`config.mk`:
```
export PLATFORM = asap7
export DESIGN_NAME = register_sequencer
export DESIGN_NICKNAME = d
export VERILOG_FILES = /design/src/rtl/register_cmd_pkg.sv /design/src/rtl/sequencer_arbiter.sv /design/src/rtl/register_sequencer.sv
export SDC_FILE = /design/constraint.sdc
export NUM_CORES = 1
export LEC_CHECK = 0
export BUFFER_PORTS_ARGS = -buffer_cell BUFx2_ASAP7_75t_R
export CORE_MARGIN = 1
export CORE_UTILIZATION = 53
export CORNER = TC
export DETAILED_ROUTE_END_ITERATION = 7
export HOLD_SLACK_MARGIN = 3.0
export PLACE_DENSITY = 0.77
export SLEW_MARGIN = 5
export SYNTH_ARGS = -nofsm -noshare
export SYNTH_HDL_FRONTEND = slang
export SYNTH_SLANG_ARGS = --single-unit
export TNS_END_PERCENT = 10
```
`constraint.sdc`:
```
# times in ps, capacitances in fF
create_clock -name clockSequencer -period 270 [get_ports clockSequencer]
set_input_delay 40.5 -clock clockSequencer [delete_from_list [all_inputs] [get_ports clockSequencer]]
set_output_delay 40.5 -clock clockSequencer [all_outputs]
set_load 1 [all_outputs]
```
`src/rtl/register_cmd_pkg.sv`:
```
// -----------------------------------------------------------------------------
// register_cmd_pkg
// Shared definitions for the 4-bit shift register block and its sequencer:
//   - cmd_e   : 3-bit register command codes driven on the register's command
//               input (also decoded by the register block itself)
//   - op_e    : 2-bit request operation codes presented by the clients
//   - state_e : sequencer FSM states
// Helper functions translate a client operation into the register command.
// -----------------------------------------------------------------------------
package register_cmd_pkg;

    localparam int unsigned SEQ_DATA_WIDTH = 4;
    localparam int unsigned SEQ_CNT_WIDTH  = 3;

    typedef enum logic [2:0] {
        CMD_HOLD  = 3'b000,
        CMD_RESET = 3'b001,
        CMD_LOAD  = 3'b010,
        CMD_SHL   = 3'b011,
        CMD_SHR   = 3'b100
    } cmd_e;

    typedef enum logic [1:0] {
        OP_RESET = 2'b00,
        OP_LOAD  = 2'b01,
        OP_SHL   = 2'b10,
        OP_SHR   = 2'b11
    } op_e;

    typedef enum logic [1:0] {
        ST_IDLE = 2'b00,
        ST_EXEC = 2'b01,
        ST_DONE = 2'b10
    } state_e;

    // Register command issued for each cycle of a client operation.
    function automatic cmd_e op_to_cmd(input op_e op);
        cmd_e cmd;
        case (op)
            OP_RESET: cmd = CMD_RESET;
            OP_LOAD:  cmd = CMD_LOAD;
            OP_SHL:   cmd = CMD_SHL;
            OP_SHR:   cmd = CMD_SHR;
            default:  cmd = CMD_HOLD;
        endcase
        return cmd;
    endfunction

    // Shift operations are the only multi-cycle (count-driven) ones.
    function automatic logic op_is_shift(input op_e op);
        return op[1];
    endfunction

endpackage

```
`src/rtl/sequencer_arbiter.sv`:
```
// -----------------------------------------------------------------------------
// sequencer_arbiter
// Picks which of the two clients is served when the sequencer arbitrates.
// Build option SEQ_ROUND_ROBIN_EN:
//   defined   - ties go to the client not served last; the last-served flag
//               updates on every accepted grant and resets to B, so A wins the
//               first tie after reset.
//   undefined - fixed priority, A always wins ties; no state is kept.
// Ports:
//   clk_i     clock
//   rst_i     synchronous active-high reset
//   reqA      client A request level
//   reqB      client B request level
//   accept_i  strobe: the sequencer is taking the current winner this cycle
//   sel_b_o   winner select (0 = A, 1 = B); only meaningful when a request is up
// -----------------------------------------------------------------------------
module sequencer_arbiter (
    input  logic clk_i,
    input  logic rst_i,
    input  logic reqA,
    input  logic reqB,
    input  logic accept_i,
    output logic sel_b_o
);

`ifdef SEQ_ROUND_ROBIN_EN
    logic last_b_q;
    logic last_b_d;

    // Winner select: a tie goes to whoever was not served last.
    always_comb begin
        sel_b_o = 1'b0;
        if (reqA && reqB) begin
            sel_b_o = ~last_b_q;
        end else if (reqB) begin
            sel_b_o = 1'b1;
        end else begin
            sel_b_o = 1'b0;
        end
    end

    // Last-served next state: follows the winner on every accepted grant.
    always_comb begin
        last_b_d = last_b_q;
        if (accept_i) begin
            last_b_d = sel_b_o;
        end else begin
            last_b_d = last_b_q;
        end
    end

    // Last-served register; resets to B so that A takes the first tie.
    always_ff @(posedge clk_i) begin
        if (rst_i) begin
            last_b_q <= 1'b1;
        end else begin
            last_b_q <= last_b_d;
        end
    end
`else
    // Fixed priority needs neither the clock nor the accept strobe.
    logic unused_s;
    assign unused_s = clk_i ^ rst_i ^ accept_i;

    // Winner select: A wins whenever it is requesting.
    always_comb begin
        sel_b_o = 1'b0;
        if (reqA) begin
            sel_b_o = 1'b0;
        end else begin
            sel_b_o = reqB;
        end
    end
`endif

endmodule

```
`src/rtl/register_sequencer.sv`:
```
// -----------------------------------------------------------------------------
// register_sequencer
// Command sequencer and two-requester arbiter sitting in front of a single
// 4-bit shift register. A granted client's operation (RESET, LOAD, shift
// left/right by N) is expanded into register commands, one per cycle, and a
// done pulse is returned to that client once the register holds the result.
// Optional build macro: SEQ_ROUND_ROBIN_EN (round-robin tie-breaking inside
// sequencer_arbiter; fixed A-priority when undefined).
// Ports:
//   clockSequencer        clock, rising edge
//   resetSequencer        synchronous active-high reset
//   reqA/reqB             request levels, held until the client's grant pulse
//   opA/opB               operation code (op_e)
//   dataA/dataB           load value (LOAD only)
//   countA/countB         shift count (shifts only)
//   grantA/grantB         one-cycle pulse: request accepted, operands latched
//   doneA/doneB           one-cycle pulse: operation complete
//   busy                  high whenever the FSM is not IDLE
//   commandOut            register command (cmd_e)
//   dataOut               register data; the load value during LOAD, else 0
// All outputs come straight from flops.
// -----------------------------------------------------------------------------
module register_sequencer
    import register_cmd_pkg::*;
#(
    parameter int unsigned DATA_WIDTH = SEQ_DATA_WIDTH,
    parameter int unsigned CNT_WIDTH  = SEQ_CNT_WIDTH
) (
    input  logic                  clockSequencer,
    input  logic                  resetSequencer,
    input  logic                  reqA,
    input  logic                  reqB,
    input  logic [1:0]            opA,
    input  logic [1:0]            opB,
    input  logic [DATA_WIDTH-1:0] dataA,
    input  logic [DATA_WIDTH-1:0] dataB,
    input  logic [CNT_WIDTH-1:0]  countA,
    input  logic [CNT_WIDTH-1:0]  countB,
    output logic                  grantA,
    output logic                  grantB,
    output logic                  doneA,
    output logic                  doneB,
    output logic                  busy,
    output logic [2:0]            commandOut,
    output logic [DATA_WIDTH-1:0] dataOut
);

    state_e                state_q, state_d;
    op_e                   op_q, op_d;
    logic [CNT_WIDTH-1:0]  cnt_q, cnt_d;
    logic                  owner_b_q, owner_b_d;
    cmd_e                  cmd_q, cmd_d;
    logic [DATA_WIDTH-1:0] data_q, data_d;
    logic                  grant_a_q, grant_a_d;
    logic                  grant_b_q, grant_b_d;
    logic                  done_a_q, done_a_d;
    logic                  done_b_q, done_b_d;
    logic                  busy_q, busy_d;

    logic                  accept_s;
    logic                  sel_b_s;
    op_e                   win_op_s;
    logic [DATA_WIDTH-1:0] win_data_s;
    logic [CNT_WIDTH-1:0]  win_cnt_s;

    assign accept_s = (state_q == ST_IDLE) && (reqA || reqB);

    sequencer_arbiter u_arbiter (
        .clk_i    (clockSequencer),
        .rst_i    (resetSequencer),
        .reqA     (reqA),
        .reqB     (reqB),
        .accept_i (accept_s),
        .sel_b_o  (sel_b_s)
    );

    // Operand mux: the winning client's op, data and count.
    always_comb begin
        win_op_s   = op_e'(opA);
        win_data_s = dataA;
        win_cnt_s  = countA;
        if (sel_b_s) begin
            win_op_s   = op_e'(opB);
            win_data_s = dataB;
            win_cnt_s  = countB;
        end else begin
            win_op_s   = op_e'(opA);
            win_data_s = dataA;
            win_cnt_s  = countA;
        end
    end

    // FSM next state and next registered outputs.
    always_comb begin
        state_d   = state_q;
        op_d      = op_q;
        cnt_d     = cnt_q;
        owner_b_d = owner_b_q;
        cmd_d     = CMD_HOLD;
        data_d    = {DATA_WIDTH{1'b0}};
        grant_a_d = 1'b0;
        grant_b_d = 1'b0;
        done_a_d  = 1'b0;
        done_b_d  = 1'b0;

        case (state_q)
            ST_IDLE: begin
                if (accept_s) begin
                    owner_b_d = sel_b_s;
                    op_d      = win_op_s;
                    grant_a_d = ~sel_b_s;
                    grant_b_d = sel_b_s;
                    if (op_is_shift(win_op_s)) begin
                        if (win_cnt_s == {CNT_WIDTH{1'b0}}) begin
                            // Nothing to shift: complete in the grant cycle.
                            cnt_d    = {CNT_WIDTH{1'b0}};
                            done_a_d = ~sel_b_s;
                            done_b_d = sel_b_s;
                            state_d  = ST_DONE;
                        end else begin
                            // First shift goes out now; N-1 remain.
                            cnt_d   = win_cnt_s - CNT_WIDTH'(1'b1);
                            cmd_d   = op_to_cmd(win_op_s);
                            state_d = ST_EXEC;
                        end
                    end else begin
                        cnt_d   = {CNT_WIDTH{1'b0}};
                        cmd_d   = op_to_cmd(win_op_s);
                        state_d = ST_EXEC;
                        if (win_op_s == OP_LOAD) begin
                            data_d = win_data_s;
                        end else begin
                            data_d = {DATA_WIDTH{1'b0}};
                        end
                    end
                end else begin
                    state_d = ST_IDLE;
                end
            end
            ST_EXEC: begin
                if (cnt_q == {CNT_WIDTH{1'b0}}) begin
                    // Last command was sampled at this edge: report done.
                    done_a_d = ~owner_b_q;
                    done_b_d = owner_b_q;
                    state_d  = ST_DONE;
                end else begin
                    cnt_d   = cnt_q - CNT_WIDTH'(1'b1);
                    cmd_d   = op_to_cmd(op_q);
                    state_d = ST_EXEC;
                end
            end
            ST_DONE: begin
                state_d = ST_IDLE;
            end
            default: begin
                state_d = ST_IDLE;
            end
        endcase

        busy_d = (state_d != ST_IDLE);
    end

    // State and output registers; reset wins over any arbitration.
    always_ff @(posedge clockSequencer) begin
        if (resetSequencer) begin
            state_q   <= ST_IDLE;
            op_q      <= OP_RESET;
            cnt_q     <= {CNT_WIDTH{1'b0}};
            owner_b_q <= 1'b0;
            cmd_q     <= CMD_HOLD;
            data_q    <= {DATA_WIDTH{1'b0}};
            grant_a_q <= 1'b0;
            grant_b_q <= 1'b0;
            done_a_q  <= 1'b0;
            done_b_q  <= 1'b0;
            busy_q    <= 1'b0;
        end else begin
            state_q   <= state_d;
            op_q      <= op_d;
            cnt_q     <= cnt_d;
            owner_b_q <= owner_b_d;
            cmd_q     <= cmd_d;
            data_q    <= data_d;
            grant_a_q <= grant_a_d;
            grant_b_q <= grant_b_d;
            done_a_q  <= done_a_d;
            done_b_q  <= done_b_d;
            busy_q    <= busy_d;
        end
    end

    assign grantA     = grant_a_q;
    assign grantB     = grant_b_q;
    assign doneA      = done_a_q;
    assign doneB      = done_b_q;
    assign busy       = busy_q;
    assign commandOut = cmd_q;
    assign dataOut    = data_q;

endmodule
```
==> results.ini, run 1 <==
[outcome]
status=finished, final reports clean

[floorplanning]
dieHeight_um=7.58
core_area_sq_um=29.7
fp-row-count=20
die_width_um=7.58
dieArea_sq_um=57.4
start_util=0.554
ios=34

[sta]
layout_min_cycle_time_ps=216
rsz0062_at_grt=no
fin_tns_setup_ps=0
setup_viol=0
max_freq_mhz=4640
slew_headroom=0.783
finalCritPeriodShare=0.799
report.final.slew_viol_count=0
worstMarginPinSlew_ps=69.5
finalHoldViolCount=0
final.setup_skew_ps=4.21
post-route-worst-setup-slack_ps=54.4

[clock_network]
clk_path_buf_depth=2
cts.sink_count=20
clkTransAtPathRegs_ps=36
htree_levels=1
ctsResizeCount=0
worstSkewPairLatency_ps=47
root_buffer=BUFx2
post-cts-setup-buffers=0
numCtsBuffers=3
cts_tree=built

[route]
first_pass_iters=2
routed_wl_um=302
vias_per_cell=6.17
vias=1307
ant_nets=0
wl_per_cell_um=1.42
first_iter_violations=59
post-route-drc-count=0

[cells_and_area]
layout_common_cells=37 x BUFx2, 21 x INVx1, 20 x DFFHQNx1
drive_gt1_frac=0.424
nNetsFinal=195
final.fill_count=169
area_growth_pct=22.1
mostFrequentLayoutCell=BUFx2
multi_input_area_sq_um=8.82
num_antenna_cells=0
seq_area_sq_um=5.83

[synth]
synth_cell_type_count=25
syn_inst=136
ys_seq_area_frac=0.354
synth_nets=158
synth.cell_area_sq_um=16.5
yosys_warnings=1
synth.ff_latch_count=20
avgSynthCellArea_sq_um=0.121

[power]
ir_drop_v=0.00567
leakagePower_nw=16.9
power_density_nw_per_um2=10800

[flow_run]
maxCapViolCount=0

[setup_path]
reg2reg_slack_ps=54
worstSetupEndpointType=flop
cp_max_fo=5
reg2reg_from=cnt_q[0]
ff2ff_path_depth=4
critPathLaunchType=flop
cp.arrival_ps=265
path_class=reg -> reg
r2r-end=cnt_q[0]
worstPathRequired_ps=320

[placed_design]
gp_congestion=0.496
hpwl_um=255
dp_slack_ps=25.2
port_buffers=33

[min_path]
holdPathStages=3
min_from=resetSequencer
holdPathEnd=owner_b_q
hold_path.class=in -> reg

[global_routing]
grt_usage=0.0685
grt_pass1_wl_um=530
grt_pass1_vias=1250
grt_max_degree=14
overflow=0

==> per-layer routing <==
layer | global-route usage | wire (um) | vias to the layer above
M5 | 0.0277 | 14 | 0
M2 | 0.153 | 112 | 648
M7 | 0 | 0 | -
M1 | - | - | 546
M4 | 0.0235 | 33 | 18
M6 | 0 | 0 | 0
M3 | 0.131 | 141 | 95
==> how the worst max path moves through the flow <==
| stage | start | to | slack, ps | depth (start not counted) |
|---|---|---|---|---|
| finish | cnt_q[0] | cnt_q[0] | 54 | 4 |
| global route | state_q[0] | dataOut[0] | 51 | 4 |
| global placement | reqB | commandOut[0] | 27 | 6 |
| CTS | cnt_q[0] | cnt_q[0] | 57 | 4 |
| detailed placement | reqA | dataOut[0] | 25 | 6 |
| floorplan | state_q[1] | dataOut[0] | 40 | 5 |
==> synth_stat cells (all sizes together) <==
cell type	instances	area, sq um
AOI22	1	0.146
AND4	6	0.612
AO221	1	0.146
XNOR2	1	0.160
NAND2	5	0.437
OR3	5	0.437
AO21	8	0.700
XOR2	1	0.160
OR4	2	0.204
AND3	14	1.22
NOR2	3	0.262
OR2	1	0.0875
AOI21	2	0.233
AND2	10	0.875
OA21	9	0.919
AOI221	2	0.408
DFFHQN	20	5.83
INV	23	1.09
OAI21	3	0.350
AO32	5	0.583
AOI211	1	0.175
BUF	7	0.729
OA211	6	0.700
==> critical path, cell delays in order, from the launching register on <==
cell      delay, ps
DFFHQNx1         73
AND3x1           47
NOR2x1           29
OR3x1            33
OA211x2          35
==> registers in the layout (all words and copies together) (netlist names) <==
register / count
dataOut: 4
cnt_q: 3
commandOut: 3
op_q: 2
state_q: 2
busy: 1
doneA: 1
doneB: 1
grantA: 1
grantB: 1
owner_b_q: 1
==> stage by stage <==
stage / util / total power [W] / instance area [sq um] / cells / hold slack (ps)
2_1_floorplan: - / 0.000164 / 16.5 / 136 / 38.6
4_1_cts: 0.676 / 0.000217 / 20.1 / 212 / 14.7
5_1_grt: 0.676 / 0.000223 / 20.1 / 212 / 14.8
3_5_place_dp: 0.664 / 0.000179 / 19.8 / 207 / 56.8
6_report: 0.676 / 0.000216 / 20.1 / 212 / 14.8
3_3_place_gp: 0.664 / 0.000178 / 19.8 / 207 / 56.6
==> power by group <==
part           switching, W  leakage, nW  internal [W]   total, W
clock             0.0000281        0.281     0.0000131  0.0000412
sequential       0.00000594         4.47     0.0000998   0.000106
combinational     0.0000346         12.1     0.0000348  0.0000695
total             0.0000686         16.9      0.000148   0.000216
==> logic make-up after synthesis <==
logic type | after synthesis | share of synthesized area
simple gates | 46 | 0.251
flops | 20 | 0.354
compound gates | 38 | 0.265
buf+inv | 30 | 0.111
xor+xnor | 2 | 0.0195
==> repair_timing <==
action                     4_1_cts  5_1_grt
hold endpoints to repair         1        0
setup endpoints to repair        0        0
hold buffers                     1        0
==> layout make-up <==
class / instances / area share
inverters: 23 / 0.0543
multi-input cells: 86 / 0.438
flip-flops and latches: 20 / 0.290
clock inverters: 1 / 0.00362
well taps: 40 / 0.0580
repair buffers: 39 / 0.145
clock buffers: 3 / 0.0109
No activity file was read; power rests on OpenSTA's default activity.
==> inputs of run 2 (changes only) <==
Clock period 270 ps to 205 ps, I/O delays scaled along.
==> run 2 against run 1 <==
Effect of this change:
- maximum frequency increased by 6.4%
- clock skew fell by 0.43 ps
- routed wire length grew 12%
- utilization up 6.1 points
- global-route usage grew 0.57 points
- die area is the same
- worst setup slack got worse by 52 ps
- non-clock buffer count increased by 18
- sequential power rose by 30%
- final cell count increased by 8.5%
- total power rose by 41%
- clock power grew 43%
==> results.ini, run 2 (synthesis results as in run 1) <==
[setup_path]
reg2reg_slack_ps=2
worstSetupEndpointType=flop
worstPathRequired_ps=242
startpoint=state_q[0]
cp_max_fo=11
reg2reg_from=state_q[0]
path_class=reg -> reg
cp.arrival_ps=239
critPathLaunchType=flop

[global_routing]
overflow=0
grt_max_degree=12
grt_usage=0.0742
grt_pass1_wl_um=562
grt_pass1_vias=1375

[cells_and_area]
final_util=0.737
largest_reg_flops=4
nNetsFinal=213
drive_gt1_frac=0.489
seq_area_sq_um=5.83
final_design_area_no_fill_sq_um=21.9
final.fill_count=172
area_growth_pct=33.1
multi_input_area_sq_um=9.00
mostFrequentLayoutCell=BUFx2
num_antenna_cells=0
layout_common_cells=37 x BUFx2, 23 x BUFx3, 20 x INVx1, 20 x DFFHQNx1, 14 x AND3x1

[power]
power_frac_comb=0.355
p_clk_frac=0.193
switching_share=0.303
power_density_nw_per_um2=13900
p_int_w=0.000213
leakagePower_nw=19.5
ir_drop_v=0.00868
switchingPower_w=0.0000925
power_frac_seq=0.452

[clock_network]
clk_path_buf_depth=2
worstSkewPairLatency_ps=47
root_buffer=BUFx2
cts_tree=built
numCtsBuffers=3
post-cts-setup-buffers=0
htree_levels=1
cts.sink_count=20
clkTransAtPathRegs_ps=33

[route]
vias_per_cell=6.14
route.m3.wl_um=175
first_iter_violations=45
wl_m4_um=34
first_pass_iters=2
vias=1412
post-route-drc-count=0
wl_m2_um=114
ant_nets=0
routed_wl_um=339
wl_per_cell_um=1.47

[outcome]
status=finished, final reports clean

[sta]
final.setup_skew_ps=3.79
rsz0062_at_grt=yes
worstMarginPinSlew_ps=48.9
setup_viol=0
max_freq_mhz=4930
layout_min_cycle_time_ps=203
slew_headroom=0.847
finalCritPeriodShare=0.989
report.final.slew_viol_count=0
finalHoldViolCount=0

[floorplanning]
ios=34
core_area_sq_um=29.7
dieArea_sq_um=57.4
dieHeight_um=7.58
fp-row-count=20
die_width_um=7.58
start_util=0.554

[placed_design]
port_buffers=33
postPlaceCellArea_sq_um=21.4
gp_congestion=0.484
hpwl_um=291

[min_path]
min_from=resetSequencer
hold_path.class=in -> reg

[flow_run]
maxCapViolCount=0

==> run 2: cell count changes in the layout (fill, tap and decap cells not counted) <==
cell / change
NAND2x2: +1
INVx2: +1
INVx1: -1
INVx3: -1
AND2x4: +2
BUFx4f: +1
NAND2x1: -1
AND2x2: -2
BUFx3: +18
==> run 2: routing by layer <==
layer  GRT usage  vias to the layer above  part of all wire
M7             0                        -                 0
M6             0                        0                 0
M5        0.0298                        0             0.041
M4        0.0285                       21              0.10
M3         0.162                       88              0.52
M2         0.139                      721              0.34
M1             -                      582                 -
==> run 2: cell type report <==
cell class                      instances  area share
Multi-Input combinational cell         86       0.410
Sequential cell                        20       0.266
Timing Repair Buffer                   57       0.205
Tap cell                               40      0.0532
Inverter                               23      0.0505
Clock buffer                            4      0.0153
==> run 2: critical path, stage by stage (launching register included) <==
cell and delay, ps:
DFFHQNx1 66, AND2x4 28, OA21x2 29, OR3x1 37, OAI21x1 9, OA21x2 22
==> run 2: repair_timing <==
item	in CTS	in global routing
pin swaps	1	0
setup endpoints to repair	1	6
hold buffers	1	0
hold endpoints to repair	1	0
cloned	0	0
resized for setup	2	1
==> run 2: stage by stage <==
stage | total power [W] | hold slack [ps] | setup WS, ps | setup TNS [ps] | instances
after floorplan | 0.000219 | 28.9 | -11.1 | -68.4 | 136
after global routing | 0.000314 | 6.16 | -2.66 | -6.30 | 230
final | 0.000305 | 8.09 | 2.33 | 0 | 230
after global placement | 0.000247 | 47.1 | -12.5 | -133 | 225
after CTS | 0.000304 | 7.45 | 2.47 | 0 | 230
after detailed placement | 0.000249 | 48.3 | -17.6 | -168 | 225
==> run 2: final timing paths <==
| check | endpoint | depth (start not counted) |
|---|---|---|
| worst max-delay path | cnt_q[1] | 5 |
| worst min-delay path | owner_b_q | 3 |
| worst max register to register | cnt_q[1] | 5 |
| worst min register to register | owner_b_q | 1 |
==> run 2: power by group through the flow <==
stage / logic [W] / registers, W / clock network, W
after floorplan: 0.0000745 / 0.000144 / 0
after global placement: 0.000104 / 0.000143 / 0
after detailed placement: 0.000106 / 0.000143 / 0
after CTS: 0.000107 / 0.000138 / 0.0000591
after global routing: 0.000113 / 0.000139 / 0.0000629
final: 0.000108 / 0.000138 / 0.0000589
